<file path="src/rtl/multicycle_sequencer.sv">
// Multi-cycle FETCH/DECODE/EXEC/MEM/WB control sequencer with a memory handshake,
// a retired-instruction counter and a sticky illegal-opcode flag.
module multicycle_sequencer #(
   parameter int CNT_W = 16
) (
   input  logic             clk,
   input  logic             reset,
   input  logic [7:0]       opcode,
   input  logic             mem_ready,
   input  logic             resume,
   output logic             mem_req,
   output logic             mem_we,
   output logic             ir_write,
   output logic             pc_write,
   output logic             pc_src,
   output logic [1:0]       alu_op,
   output logic             alu_src,
   output logic             reg_write,
   output logic             mem_to_reg,
   output logic             halted,
   output logic             illegal,
   output logic [CNT_W-1:0] retired
);

   typedef enum logic [2:0] {
      FETCH  = 3'd0,
      DECODE = 3'd1,
      EXEC   = 3'd2,
      MEM    = 3'd3,
      WB     = 3'd4,
      HALTED = 3'd5
   } state_t;

   localparam logic [7:0] OP_MOVI  = 8'h00;
   localparam logic [7:0] OP_LOAD  = 8'h02;
   localparam logic [7:0] OP_STORE = 8'h03;
   localparam logic [7:0] OP_JMP   = 8'h05;
   localparam logic [7:0] OP_HALT  = 8'hFF;

   state_t           state_r;
   state_t           next_s;
   logic [CNT_W-1:0] retired_r;
   logic             illegal_r;
   logic             retire_s;
   logic             set_ill_s;
   logic             mem_req_s, mem_we_s, ir_write_s, pc_write_s, pc_src_s;
   logic [1:0]       alu_op_s;
   logic             alu_src_s, reg_write_s, mem_to_reg_s, halted_s;

   function automatic logic is_alu(input logic [7:0] op);
      case (op)
         8'h00, 8'h01, 8'h09, 8'h0A, 8'h0B, 8'h0C: is_alu = 1'b1;
         default:                                  is_alu = 1'b0;
      endcase
   endfunction

   function automatic logic [1:0] exec_alu(input logic [7:0] op);
      case (op)
         8'h00, 8'h01, 8'h09: exec_alu = 2'b10;
         8'h0A:               exec_alu = 2'b11;
         8'h0B:               exec_alu = 2'b00;
         8'h0C:               exec_alu = 2'b01;
         default:             exec_alu = 2'b00;
      endcase
   endfunction

   // Next-state, strobe and retire decode from the current state and opcode.
   always_comb begin
      next_s       = state_r;
      retire_s     = 1'b0;
      set_ill_s    = 1'b0;
      mem_req_s    = 1'b0;
      mem_we_s     = 1'b0;
      ir_write_s   = 1'b0;
      pc_write_s   = 1'b0;
      pc_src_s     = 1'b0;
      alu_op_s     = 2'b00;
      alu_src_s    = 1'b0;
      reg_write_s  = 1'b0;
      mem_to_reg_s = 1'b0;
      halted_s     = 1'b0;
      case (state_r)
         FETCH: begin
            mem_req_s = 1'b1;
            if (mem_ready) begin
               ir_write_s = 1'b1;
               next_s     = DECODE;
            end else begin
               next_s = FETCH;
            end
         end
         DECODE: begin
            if (is_alu(opcode)) begin
               next_s = EXEC;
            end else if (opcode == OP_LOAD || opcode == OP_STORE) begin
               next_s = MEM;
            end else if (opcode == OP_JMP) begin
               pc_write_s = 1'b1;
               pc_src_s   = 1'b1;
               retire_s   = 1'b1;
               next_s     = FETCH;
            end else if (opcode == OP_HALT) begin
               pc_write_s = 1'b1;
               retire_s   = 1'b1;
               next_s     = HALTED;
            end else begin
               pc_write_s = 1'b1;
               retire_s   = 1'b1;
               set_ill_s  = 1'b1;
               next_s     = FETCH;
            end
         end
         EXEC: begin
            alu_op_s  = exec_alu(opcode);
            alu_src_s = (opcode == OP_MOVI);
            next_s    = WB;
         end
         MEM: begin
            mem_req_s = 1'b1;
            mem_we_s  = (opcode == OP_STORE);
            alu_op_s  = 2'b10;
            if (!mem_ready) begin
               next_s = MEM;
            end else if (opcode == OP_STORE) begin
               pc_write_s = 1'b1;
               retire_s   = 1'b1;
               next_s     = FETCH;
            end else begin
               next_s = WB;
            end
         end
         WB: begin
            // ALU controls held from EXEC so the write-back value stays stable
            alu_op_s     = exec_alu(opcode);
            alu_src_s    = (opcode == OP_MOVI);
            reg_write_s  = 1'b1;
            pc_write_s   = 1'b1;
            mem_to_reg_s = (opcode == OP_LOAD);
            retire_s     = 1'b1;
            next_s       = FETCH;
         end
         HALTED: begin
            halted_s = 1'b1;
            if (resume) begin
               next_s = FETCH;
            end else begin
               next_s = HALTED;
            end
         end
         default: begin
            next_s = FETCH;
         end
      endcase
   end

   // State, retired counter and sticky illegal flag.
   always_ff @(posedge clk or posedge reset) begin
      if (reset) begin
         state_r   <= FETCH;
         retired_r <= '0;
         illegal_r <= 1'b0;
      end else begin
         state_r <= next_s;
         if (retire_s) begin
            retired_r <= retired_r + {{(CNT_W-1){1'b0}}, 1'b1};
         end
         if (set_ill_s) begin
            illegal_r <= 1'b1;
         end
      end
   end

   // Strobes are forced low while reset is held, even though the state already reads FETCH.
   assign mem_req    = mem_req_s    & ~reset;
   assign mem_we     = mem_we_s     & ~reset;
   assign ir_write   = ir_write_s   & ~reset;
   assign pc_write   = pc_write_s   & ~reset;
   assign pc_src     = pc_src_s     & ~reset;
   assign alu_op     = alu_op_s     & {2{~reset}};
   assign alu_src    = alu_src_s    & ~reset;
   assign reg_write  = reg_write_s  & ~reset;
   assign mem_to_reg = mem_to_reg_s & ~reset;
   assign halted     = halted_s     & ~reset;
   assign illegal    = illegal_r;
   assign retired    = retired_r;

endmodule

</file>
<file path="config.mk">
export PLATFORM = ihp-sg13g2
export DESIGN_NAME = multicycle_sequencer
export DESIGN_NICKNAME = d
export VERILOG_FILES = /design/src/rtl/multicycle_sequencer.sv
export SDC_FILE = /design/constraint.sdc
export NUM_CORES = 1
export LEC_CHECK = 0
export BUFFER_PORTS_ARGS = -buffer_cell sg13g2_buf_4
export CAP_MARGIN = 20
export CORE_MARGIN = 17
export CORE_UTILIZATION = 47
export DETAILED_ROUTE_END_ITERATION = 6
export MAX_ROUTING_LAYER = Metal4
export PLACE_DENSITY = 0.8
export SKIP_CTS_REPAIR_TIMING = 1
export SLEW_MARGIN = 20
export SYNTH_ARGS = -nofsm -noshare
export SYNTH_HDL_FRONTEND = slang
export SYNTH_SLANG_ARGS = --single-unit
</file>
<file path="constraint.sdc">
create_clock -name clk -period 1.45 [get_ports clk]
set_clock_uncertainty 0.2 [all_clocks]
set_input_delay 0.145 -clock clk [delete_from_list [all_inputs] [get_ports clk]]
set_output_delay 0.145 -clock clk [all_outputs]
set_load 0.1 [all_outputs]
</file>
==> out/qor.csv, run 1 <==
stage,metric,value,unit
outcome,status,"complete, but fails checks",
cells_and_area,area_growth,51.6,%
floorplanning,start_util,0.497,
logic_synthesis,ys.flop_type,dfrbpq_1,
cts,clockRootBuffer,buf_2,
worst_hold_path,hp-class,in2reg,
cts,cts_buffer_depth,2,
cts,htreeDepth,2,
routing,viasPerCell,5.95,
routing,via_count,1213,
cts,cts_buffers,5,
global_routing,grt_use_total,0.0872,
routing,wl_per_cell,24.4,um
global_routing,grt_max_degree,9,
setup_path,startpoint_type,register,
timing,setup_tns,-16.9,ps
logic_synthesis,yosysSeqAreaShare,0.456,
setup_path,path_class,reg2out,
timing,rsz0062_at_grt,yes,
floorplanning,dieArea,10300,um2
routing,first_iter_violations,91,
setup_path,critical_path_required,1110,ps
outcome,violations,setup timing,
logic_synthesis,synth.avg_cell_area,17.0,um2
setup_path,critPathArrivalTime,1120,ps
cts,cts_tree,built,
floorplanning,taps,0,
routing,dr_wl_metal4,186,um
placement,io_buffers,39,
timing,drv_fanout,0,
cells_and_area,regArea,1000,um2
setup_path,cp_num_buf_inv,2,
cts,clkTransAtPathRegs,60,ps
timing,tightest_slew,166,ps
floorplanning,io_pins,40,
timing,fin_ws,-16.9,ps
global_routing,grt_overflow,0,
logic_synthesis,synth_cell_types,30,
power_and_ir_drop,finalPower,2140,uW
floorplanning,die_h,102,um
cts,clk_latency,190,ps
setup_path,crit_chain,buf_1 > and2_2 > and2_1 > a21o_1 > a21o_2 > and2_2 > buf_16,
cells_and_area,most-common-layout-cells,"33 x buf_4, 28 x buf_1, 17 x xnor2_1, 11 x dfrbpq_2",
floorplanning,core_area,4320,um2
power_and_ir_drop,ir_worst_vdd,8980,uV
cells_and_area,final_common_cell,buf_4,
placement,gp_congestion,0.637,
floorplanning,rows,17,
setup_path,cpMaxStageDelayCell,dfrbpq_2,
global_routing,antenna_found_initial,0,
cells_and_area,fillers,192,
setup_path,slowest_delay,210,ps
global_routing,grt_pass1_wl,7.32,mm
logic_synthesis,yosys_warnings,1,
logic_synthesis,syn_nets,138,
timing,hold_viol,0,
cells_and_area,layout-drive-gt1-share,0.412,
global_routing,grt_pass1_vias,1165,
logic_synthesis,syn-cell-area,2150,um2
setup_path,end_kind,output port,
placement,dp_hpwl,3.62,mm
timing,finalCritPeriodShare,1.01,
floorplanning,die_w,102,um
cells_and_area,fin_nets,215,
logic_synthesis,synth-seq-cells,20,
timing,period_needed,1470,ps
routing,routed-wl-metal3,2.08,mm
power_and_ir_drop,powerDensity,657,nW/um2
setup_path,critPathMaxFanout,4,
power_and_ir_drop,leakage,0.0977,uW
routing,wl_metal2,2.70,mm
routing,final_antenna_net_count,0,
logic_synthesis,netlist_instances,126,
cells_and_area,diodes,0,
run,maxCapViolCount,0,
cts,cts.sinks,20,
timing,setup_viol,1,
timing,maxSlewHeadroom,0.934,
routing,first_pass_iters,4,
setup_path,path_common_cell,and2_2,
routing,drcViolationCount,0,
setup_path,critPathTopFamily,simple AND/OR/NAND/NOR gates,
timing,whs,52.3,ps
timing,slew_violations,0,
routing,routed_wl,4.97,mm
cells_and_area,multi_input_area,1140,um2
timing,maxClockFrequency,682,MHz
-- registers in the layout, summed over array words and instances (netlist names) --
register and flops:
illegal 1, state_r 3, retired 16
-- path summary, 6_finish.rpt --
kind	slack (ps)	start	depth (start not counted)	to
worst min-delay path	50	mem_ready	4	state_r[0]$_DFF_PP0_
worst max register to register	10	state_r[1]$_DFF_PP0_	9	retired[14]$_DFFE_PP0P_
worst min register to register	100	retired[8]$_DFFE_PP0P_	1	retired[8]$_DFFE_PP0P_
worst max-delay path	-20	state_r[1]$_DFF_PP0_	7	pc_write
min in group asynchronous	80	reset	3	state_r[1]$_DFF_PP0_
max in group asynchronous	660	reset	3	state_r[0]$_DFF_PP0_
-- metrics by stage --
stage / std cells / cell area (um2) / setup slack (ps) / utilization
floorplan: 126 / 2240 / -185 / -
global placement: 181 / 2850 / -14.4 / 0.659
detailed placement: 181 / 2850 / -26.6 / 0.659
CTS: 189 / 2910 / -78.3 / 0.675
global route: 204 / 3250 / -97.0 / 0.753
finish: 204 / 3250 / -16.9 / 0.753
-- cells by family (layout without fill, tap and decap cells) --
| logic type | after synthesis | after routing | synth area share |
|---|---|---|---|
| AND/OR/NAND/NOR | 67 | 67 | 0.304 |
| flip-flops | 20 | 20 | 0.456 |
| XOR/XNOR | 18 | 18 | 0.122 |
| AO/OA/AOI/OAI | 13 | 13 | 0.0634 |
| buffers and inverters | 8 | 86 | 0.0541 |
-- tightest hold or removal path, delay by kind of cell --
family	cells	cell delay, ps
AND/OR/NAND/NOR	2	150
buffers and inverters	1	60
AO/OA/AOI/OAI	1	50
-- where the power goes --
group          switching [uW]  internal, uW
logic                     594           373
clock network             117          91.7
registers                64.3           897
-- cell usage after synthesis (4+ instances only) --
cell | number | area, um2
nand2_1 | 7 | 50.8
nand3_1 | 7 | 63.5
xnor2_1 | 17 | 247
nor2b_1 | 6 | 54.4
and2_1 | 8 | 72.6
nand4_1 | 7 | 76.2
nor2_1 | 10 | 72.6
nor3_1 | 4 | 36.3
dfrbpq_1 | 20 | 980
nand2b_1 | 4 | 36.3
nor4_1 | 5 | 54.4
o21ai_1 | 5 | 45.4
-- layout make-up --
cell class                      instances  share of cell area
Clock buffer                            8              0.0206
Inverter                                3             0.00669
Multi-Input combinational cell         98               0.350
Sequential cell                        20               0.307
Timing Repair Buffer                   75               0.315
-- layer usage --
metal | vias to the layer above | part of all wire | global-route usage
Metal1 | 614 | - | -
Metal2 | 566 | 0.54 | 0.167
Metal3 | 33 | 0.42 | 0.0915
Metal4 | 0 | 0.037 | 0.000943
Metal5 | - | 0 | -
Power figures use the tool's default switching activity.
==> run 2: changes to the inputs <==
==> constraint.sdc (replaced) <==
create_clock -name clk -period 1.45 [get_ports clk]
set_clock_uncertainty 0.2 [all_clocks]
set_input_delay 0.2175 -clock clk [delete_from_list [all_inputs] [get_ports clk]]
set_output_delay 0.2175 -clock clk [all_outputs]
set_load 0.1 [all_outputs]
==> out/qor.csv, run 2 (synthesized netlist as in run 1, its figures left out) <==
stage,metric,value,unit,change
floorplanning,die_w,102,um,unchanged
timing,setup_tns,-669,ps,-653 ps
floorplanning,rows,17,,unchanged
power_and_ir_drop,clkPwrFrac,0.097,,about the same
cts,htreeDepth,2,,unchanged
setup_path,cpMaxStageDelayCell,and4_2,,
setup_path,path_class,in2out,,
floorplanning,start_util,0.497,,unchanged
placement,dp_hpwl,3.66,mm,+1.2%
timing,tightest_slew,225,ps,+59.0 ps
routing,routed_wl,5.09,mm,+2.4%
timing,rsz0062_at_grt,yes,,
setup_path,critPathMaxFanout,4,,unchanged
setup_path,crit_chain,buf_16 > or4_1 > buf_4 > buf_1 > nor4_2 > and4_2 > buf_16,,
placement,io_buffers,39,,unchanged
global_routing,grt_use_total,0.0882,,+0.000980
routing,drcViolationCount,0,,unchanged
timing,maxClockFrequency,635,MHz,-6.8%
floorplanning,die_h,102,um,unchanged
setup_path,critPathArrivalTime,1160,ps,+40 ps
setup_path,worstRegToRegCells,8,,-1
cts,clkTransAtPathRegs,50,ps,about the same
power_and_ir_drop,powerDensity,643,nW/um2,-2.1%
timing,maxSlewHeadroom,0.910,,-0.0235
cts,cts.sinks,20,,unchanged
setup_path,critical_path_required,1030,ps,-80 ps
worst_hold_path,hp-class,in2reg,,
timing,setup_viol,17,,+16
routing,viasPerCell,6.11,,+2.8%
setup_path,end_kind,output port,,
global_routing,grt_overflow,0,,unchanged
cells_and_area,fillers,185,,-3.6%
setup_path,slowest_delay,250,ps,+40 ps
cells_and_area,final_common_cell,buf_1,,
setup_path,crit-reg2reg-capture,retired[4]$_DFFE_PP0P_,,
placement,gp_congestion,0.689,,+8.2%
cells_and_area,fin_nets,220,,+2.3%
cells_and_area,layout-drive-gt1-share,0.421,,+0.00929
timing,drv_fanout,0,,unchanged
routing,first_pass_iters,4,,unchanged
global_routing,antenna_found_initial,0,,unchanged
placement,dpl_worst_slack,-206,ps,-179 ps
power_and_ir_drop,seq_power_share,0.455,,+0.005
cells_and_area,diodes,0,,unchanged
power_and_ir_drop,internal_power,1350,uW,-0.83%
global_routing,grt_max_degree,9,,unchanged
outcome,violations,setup timing,,
routing,final_antenna_net_count,0,,unchanged
timing,period_needed,1570,ps,+107 ps
cells_and_area,area_growth,54.5,%,
setup_path,r2r-start,state_r[1]$_DFF_PP0_,,
timing,finalCritPeriodShare,1.09,,+0.0736
setup_path,path_common_cell,buf_16,,
worst_hold_path,worstHoldPathCells,3,,-1
cts,clk_latency,190,ps,about the same
power_and_ir_drop,leakage,0.0950,uW,-2.8%
global_routing,grt_pass1_wl,7.19,mm,-1.8%
floorplanning,io_pins,40,,unchanged
floorplanning,core_area,4320,um2,unchanged
setup_path,startpoint_type,input pin,,
cts,clockRootBuffer,buf_2,,
cells_and_area,largest_reg_flops,16,,unchanged
power_and_ir_drop,power_frac_comb,0.448,,-0.005
setup_path,rrSetupSlack,40,ps,+30 ps
routing,wl_per_cell,24.4,um,about the same
cts,cts_tree,built,,
power_and_ir_drop,switching_share,0.367,,+0.00435
cts,cts_buffers,5,,unchanged
global_routing,grt_pass1_vias,1161,,-0.34%
cells_and_area,most-common-layout-cells,"38 x buf_1, 30 x buf_4, 17 x xnor2_1, 12 x dfrbpq_2, 9 x buf_8",,
timing,slew_violations,0,,unchanged
timing,hold_viol,0,,unchanged
floorplanning,taps,0,,unchanged
worst_hold_path,hold_path_end,state_r[2]$_DFF_PP0_,,
routing,via_count,1278,,+5.4%
power_and_ir_drop,ir_worst_vdd,8440,uV,-6.1%
worst_hold_path,hp-start,mem_ready,,
run,maxCapViolCount,0,,unchanged
power_and_ir_drop,switchingPower,783,uW,+1.0%
floorplanning,dieArea,10300,um2,unchanged
routing,first_iter_violations,96,,+5.5%
outcome,status,"complete, but fails checks",,
timing,fin_ws,-124,ps,-107 ps
cts,cts_buffer_depth,2,,unchanged
run 2: cell count changes in the layout (fill, tap and decap cells not counted), sizes merged:
cell	previous run	this run
buf	80	88
dlygate4sd3	3	0
run 2: layer usage:
metal	global-route usage	routed length, um	up-vias
Metal1	-	-	623
Metal2	0.171	2640	586
Metal5	-	0	-
Metal3	0.0922	2090	69
Metal4	0	361	0
run 2: worst max-delay path by stage:
stage          startpoint                endpoint  depth (start not counted)
5_1_grt         opcode[7]                pc_write                          8
3_5_place_dp    opcode[5]  retired[8]$_DFFE_PP0P_                          8
6_report        opcode[7]                  pc_src                          7
4_1_cts         opcode[5]                pc_write                          7
2_1_floorplan   opcode[5]                 alu_src                          4
3_3_place_gp    opcode[5]                pc_write                          7
run 2: area by class of cell:
type	count	area (um2)	share of cell area
Inverter	3	23.6	0.00711
Clock buffer	8	67.1	0.0202
Sequential cell	20	1000	0.302
Multi-Input combinational cell	98	1160	0.350
Timing Repair Buffer	80	1070	0.321
run 2: critical path: cells and delay by family:
| family | cells | cell delay, ps |
|---|---|---|
| buffers and inverters | 4 | 330 |
| AND/OR/NAND/NOR | 3 | 610 |
run 2: power by group through the flow:
stage | Combinational (uW) | Sequential, uW | Clock [uW]
2_1_floorplan | 390 | 1250 | 0
3_3_place_gp | 813 | 979 | 0
3_5_place_dp | 824 | 986 | 0
4_1_cts | 827 | 972 | 209
5_1_grt | 1010 | 979 | 236
6_report | 957 | 971 | 206
run 2: stage by stage:
step	hold slack [ps]	util	power [uW]	cell area [um2]	cells
final	62.8	0.768	2130	3320	209
after global routing	62.6	0.768	2220	3320	209
after CTS	46.7	0.691	2010	2980	198
after detailed placement	77.6	0.675	1810	2920	190
after global placement	73.0	0.675	1790	2920	190
after floorplan	92.4	-	1640	2240	126
==> run 3: changes to the inputs <==
Settings changed: REMOVE_ABC_BUFFERS from default to 1.
==> out/qor.csv, run 3 (synthesized netlist as in run 1, its figures left out) <==
stage,metric,value,unit,change
floorplanning,die_h,102,um,unchanged
timing,maxSlewHeadroom,0.911,,about the same
cts,clockRootBuffer,buf_2,,
setup_path,cp_num_buf_inv,3,,-1
routing,viasPerCell,5.98,,-2.2%
floorplanning,start_util,0.497,,unchanged
setup_path,slowest_delay,240,ps,about the same
routing,wl_metal2,2.95,mm,+12%
floorplanning,core_area,4320,um2,unchanged
timing,drv_fanout,0,,unchanged
setup_path,worstRegToRegCells,6,,-2
cts,cts.sinks,20,,unchanged
timing,finalCritPeriodShare,1.07,,-0.0134
placement,io_buffers,39,,unchanged
power_and_ir_drop,ir_worst_vdd,8340,uV,-1.2%
floorplanning,rows,17,,unchanged
cells_and_area,most-common-layout-cells,"30 x buf_4, 23 x buf_1, 17 x xnor2_1, 16 x dfrbpq_1, 11 x buf_2",,
routing,dr_wl_metal4,153,um,-58%
global_routing,grt_overflow,0,,unchanged
timing,setup_tns,-425,ps,+245 ps
routing,routed_wl,5.03,mm,-1.2%
timing,slew_violations,0,,unchanged
global_routing,grt_pass1_wl,7.38,mm,+2.6%
floorplanning,taps,0,,unchanged
floorplanning,io_pins,40,,unchanged
cells_and_area,area_growth,45.2,%,
setup_path,path_common_cell,a21oi_2,,
worst_hold_path,hp-start,mem_ready,,
cells_and_area,diodes,0,,unchanged
worst_hold_path,worstHoldPathCells,3,,unchanged
run,maxCapViolCount,0,,unchanged
routing,final_antenna_net_count,0,,unchanged
routing,drcViolationCount,0,,unchanged
setup_path,critical_path_required,1030,ps,about the same
setup_path,end_kind,output port,,
setup_path,critPathArrivalTime,1140,ps,-20 ps
routing,wl_per_cell,25.8,um,+5.9%
placement,dpl_worst_slack,-165,ps,+40.7 ps
timing,tightest_slew,224,ps,-0.620 ps
global_routing,grt_pass1_vias,1155,,-0.52%
routing,first_pass_iters,4,,unchanged
worst_hold_path,hold_path_end,state_r[2]$_DFF_PP0_,,
timing,maxClockFrequency,643,MHz,+1.3%
setup_path,r2r-start,retired[6]$_DFFE_PP0P_,,
setup_path,rrSetupSlack,70,ps,+30 ps
outcome,status,"complete, but fails checks",,
worst_hold_path,hp-class,in2reg,,
power_and_ir_drop,powerDensity,649,nW/um2,+0.91%
timing,whs,61.4,ps,-1.38 ps
cts,htreeDepth,2,,unchanged
cells_and_area,largest_reg_flops,16,,unchanged
cts,cts_tree,built,,
cts,clkTransAtPathRegs,50,ps,about the same
setup_path,path_class,in2out,,
power_and_ir_drop,seq_power_share,0.470,,+0.015
routing,via_count,1166,,-8.8%
timing,period_needed,1550,ps,-19.4 ps
placement,gp_congestion,0.639,,-7.3%
cells_and_area,layout-drive-gt1-share,0.390,,-0.0313
cells_and_area,final_common_cell,buf_4,,
power_and_ir_drop,clkPwrFrac,0.092,,-0.005
cts,clk_latency,200,ps,about the same
routing,first_iter_violations,62,,-35%
power_and_ir_drop,internal_power,1260,uW,-6.9%
cts,cts_buffers,5,,unchanged
cells_and_area,fin_nets,209,,-5.0%
placement,dp_hpwl,3.76,mm,+2.5%
timing,hold_viol,0,,unchanged
timing,rsz0062_at_grt,yes,,
timing,setup_viol,7,,-10
setup_path,crit-reg2reg-capture,retired[14]$_DFFE_PP0P_,,
cts,cts_buffer_depth,2,,unchanged
timing,fin_ws,-104,ps,+19.4 ps
setup_path,crit_chain,buf_16 > or4_1 > buf_4 > a21oi_2 > a21oi_2 > a21o_2 > and2_1 > buf_8,,
power_and_ir_drop,switching_share,0.379,,+0.0116
global_routing,antenna_found_initial,0,,unchanged
outcome,violations,setup timing,,
routing,routed-wl-metal3,1.93,mm,-7.8%
floorplanning,dieArea,10300,um2,unchanged
global_routing,grt_use_total,0.0904,,+0.00224
power_and_ir_drop,power_frac_comb,0.438,,-0.010
floorplanning,die_w,102,um,unchanged
setup_path,critPathTopFamily,simple AND/OR/NAND/NOR gates,,
setup_path,critPathMaxFanout,4,,unchanged
power_and_ir_drop,switchingPower,766,uW,-2.2%
setup_path,cpMaxStageDelayCell,or4_1,,
setup_path,startpoint_type,input pin,,
power_and_ir_drop,leakage,0.106,uW,+12%
global_routing,grt_max_degree,9,,unchanged
[run 3: cell types whose count changed in the layout (fill, tap and decap cells not counted), sizes merged]
cell	previous run	this run
buf	88	74
[run 3: power by group through the flow]
| stage | combinational (uW) | clock (uW) | sequential (uW) |
|---|---|---|---|
| floorplan | 278 | 0 | 1230 |
| global placement | 794 | 0 | 961 |
| detailed placement | 811 | 0 | 966 |
| CTS | 813 | 188 | 954 |
| global route | 933 | 214 | 958 |
| finish | 886 | 187 | 951 |
[run 3: final cells by class]
class	count	area, um2
fillers	177	1200
multi-input cells	98	1150
flip-flops and latches	20	987
repair buffers	69	914
clock buffers	5	45.4
inverters	3	16.3
[run 3: worst reg2reg max path: stages (launching register included)]
cell	delay [ps]
dfrbpq_2	210
and2_1	130
and3_1	150
and2_2	120
and4_2	210
nand4_1	140
xnor2_1	110
[run 3: metrics by stage]
stage / cell area [um2] / utilization / std cells / power (uW)
2_1_floorplan: 2050 / - / 121 / 1510
3_3_place_gp: 2800 / 0.648 / 184 / 1760
3_5_place_dp: 2800 / 0.648 / 184 / 1780
4_1_cts: 2840 / 0.659 / 189 / 1950
5_1_grt: 3120 / 0.722 / 195 / 2100
6_report: 3120 / 0.722 / 195 / 2020
[run 3: worst max-delay path by stage]
stage               slack (ps)         to  depth (start not counted)            startpoint
global route              -150   pc_write                          8             opcode[5]
global placement          -130     mem_we                          7             opcode[5]
detailed placement        -160     pc_src                          6             opcode[5]
CTS                       -230  alu_op[1]                          7  state_r[1]$_DFF_PP0_
finish                    -100   pc_write                          8             opcode[5]
floorplan                -1090  alu_op[0]                          4                 reset
[run 3: per-layer routing]
metal,GRT usage,vias up,share of wire
Metal1,-,596,-
Metal2,0.183,528,0.59
Metal3,0.0871,42,0.38
Metal4,0.00189,0,0.030
Metal5,-,-,0
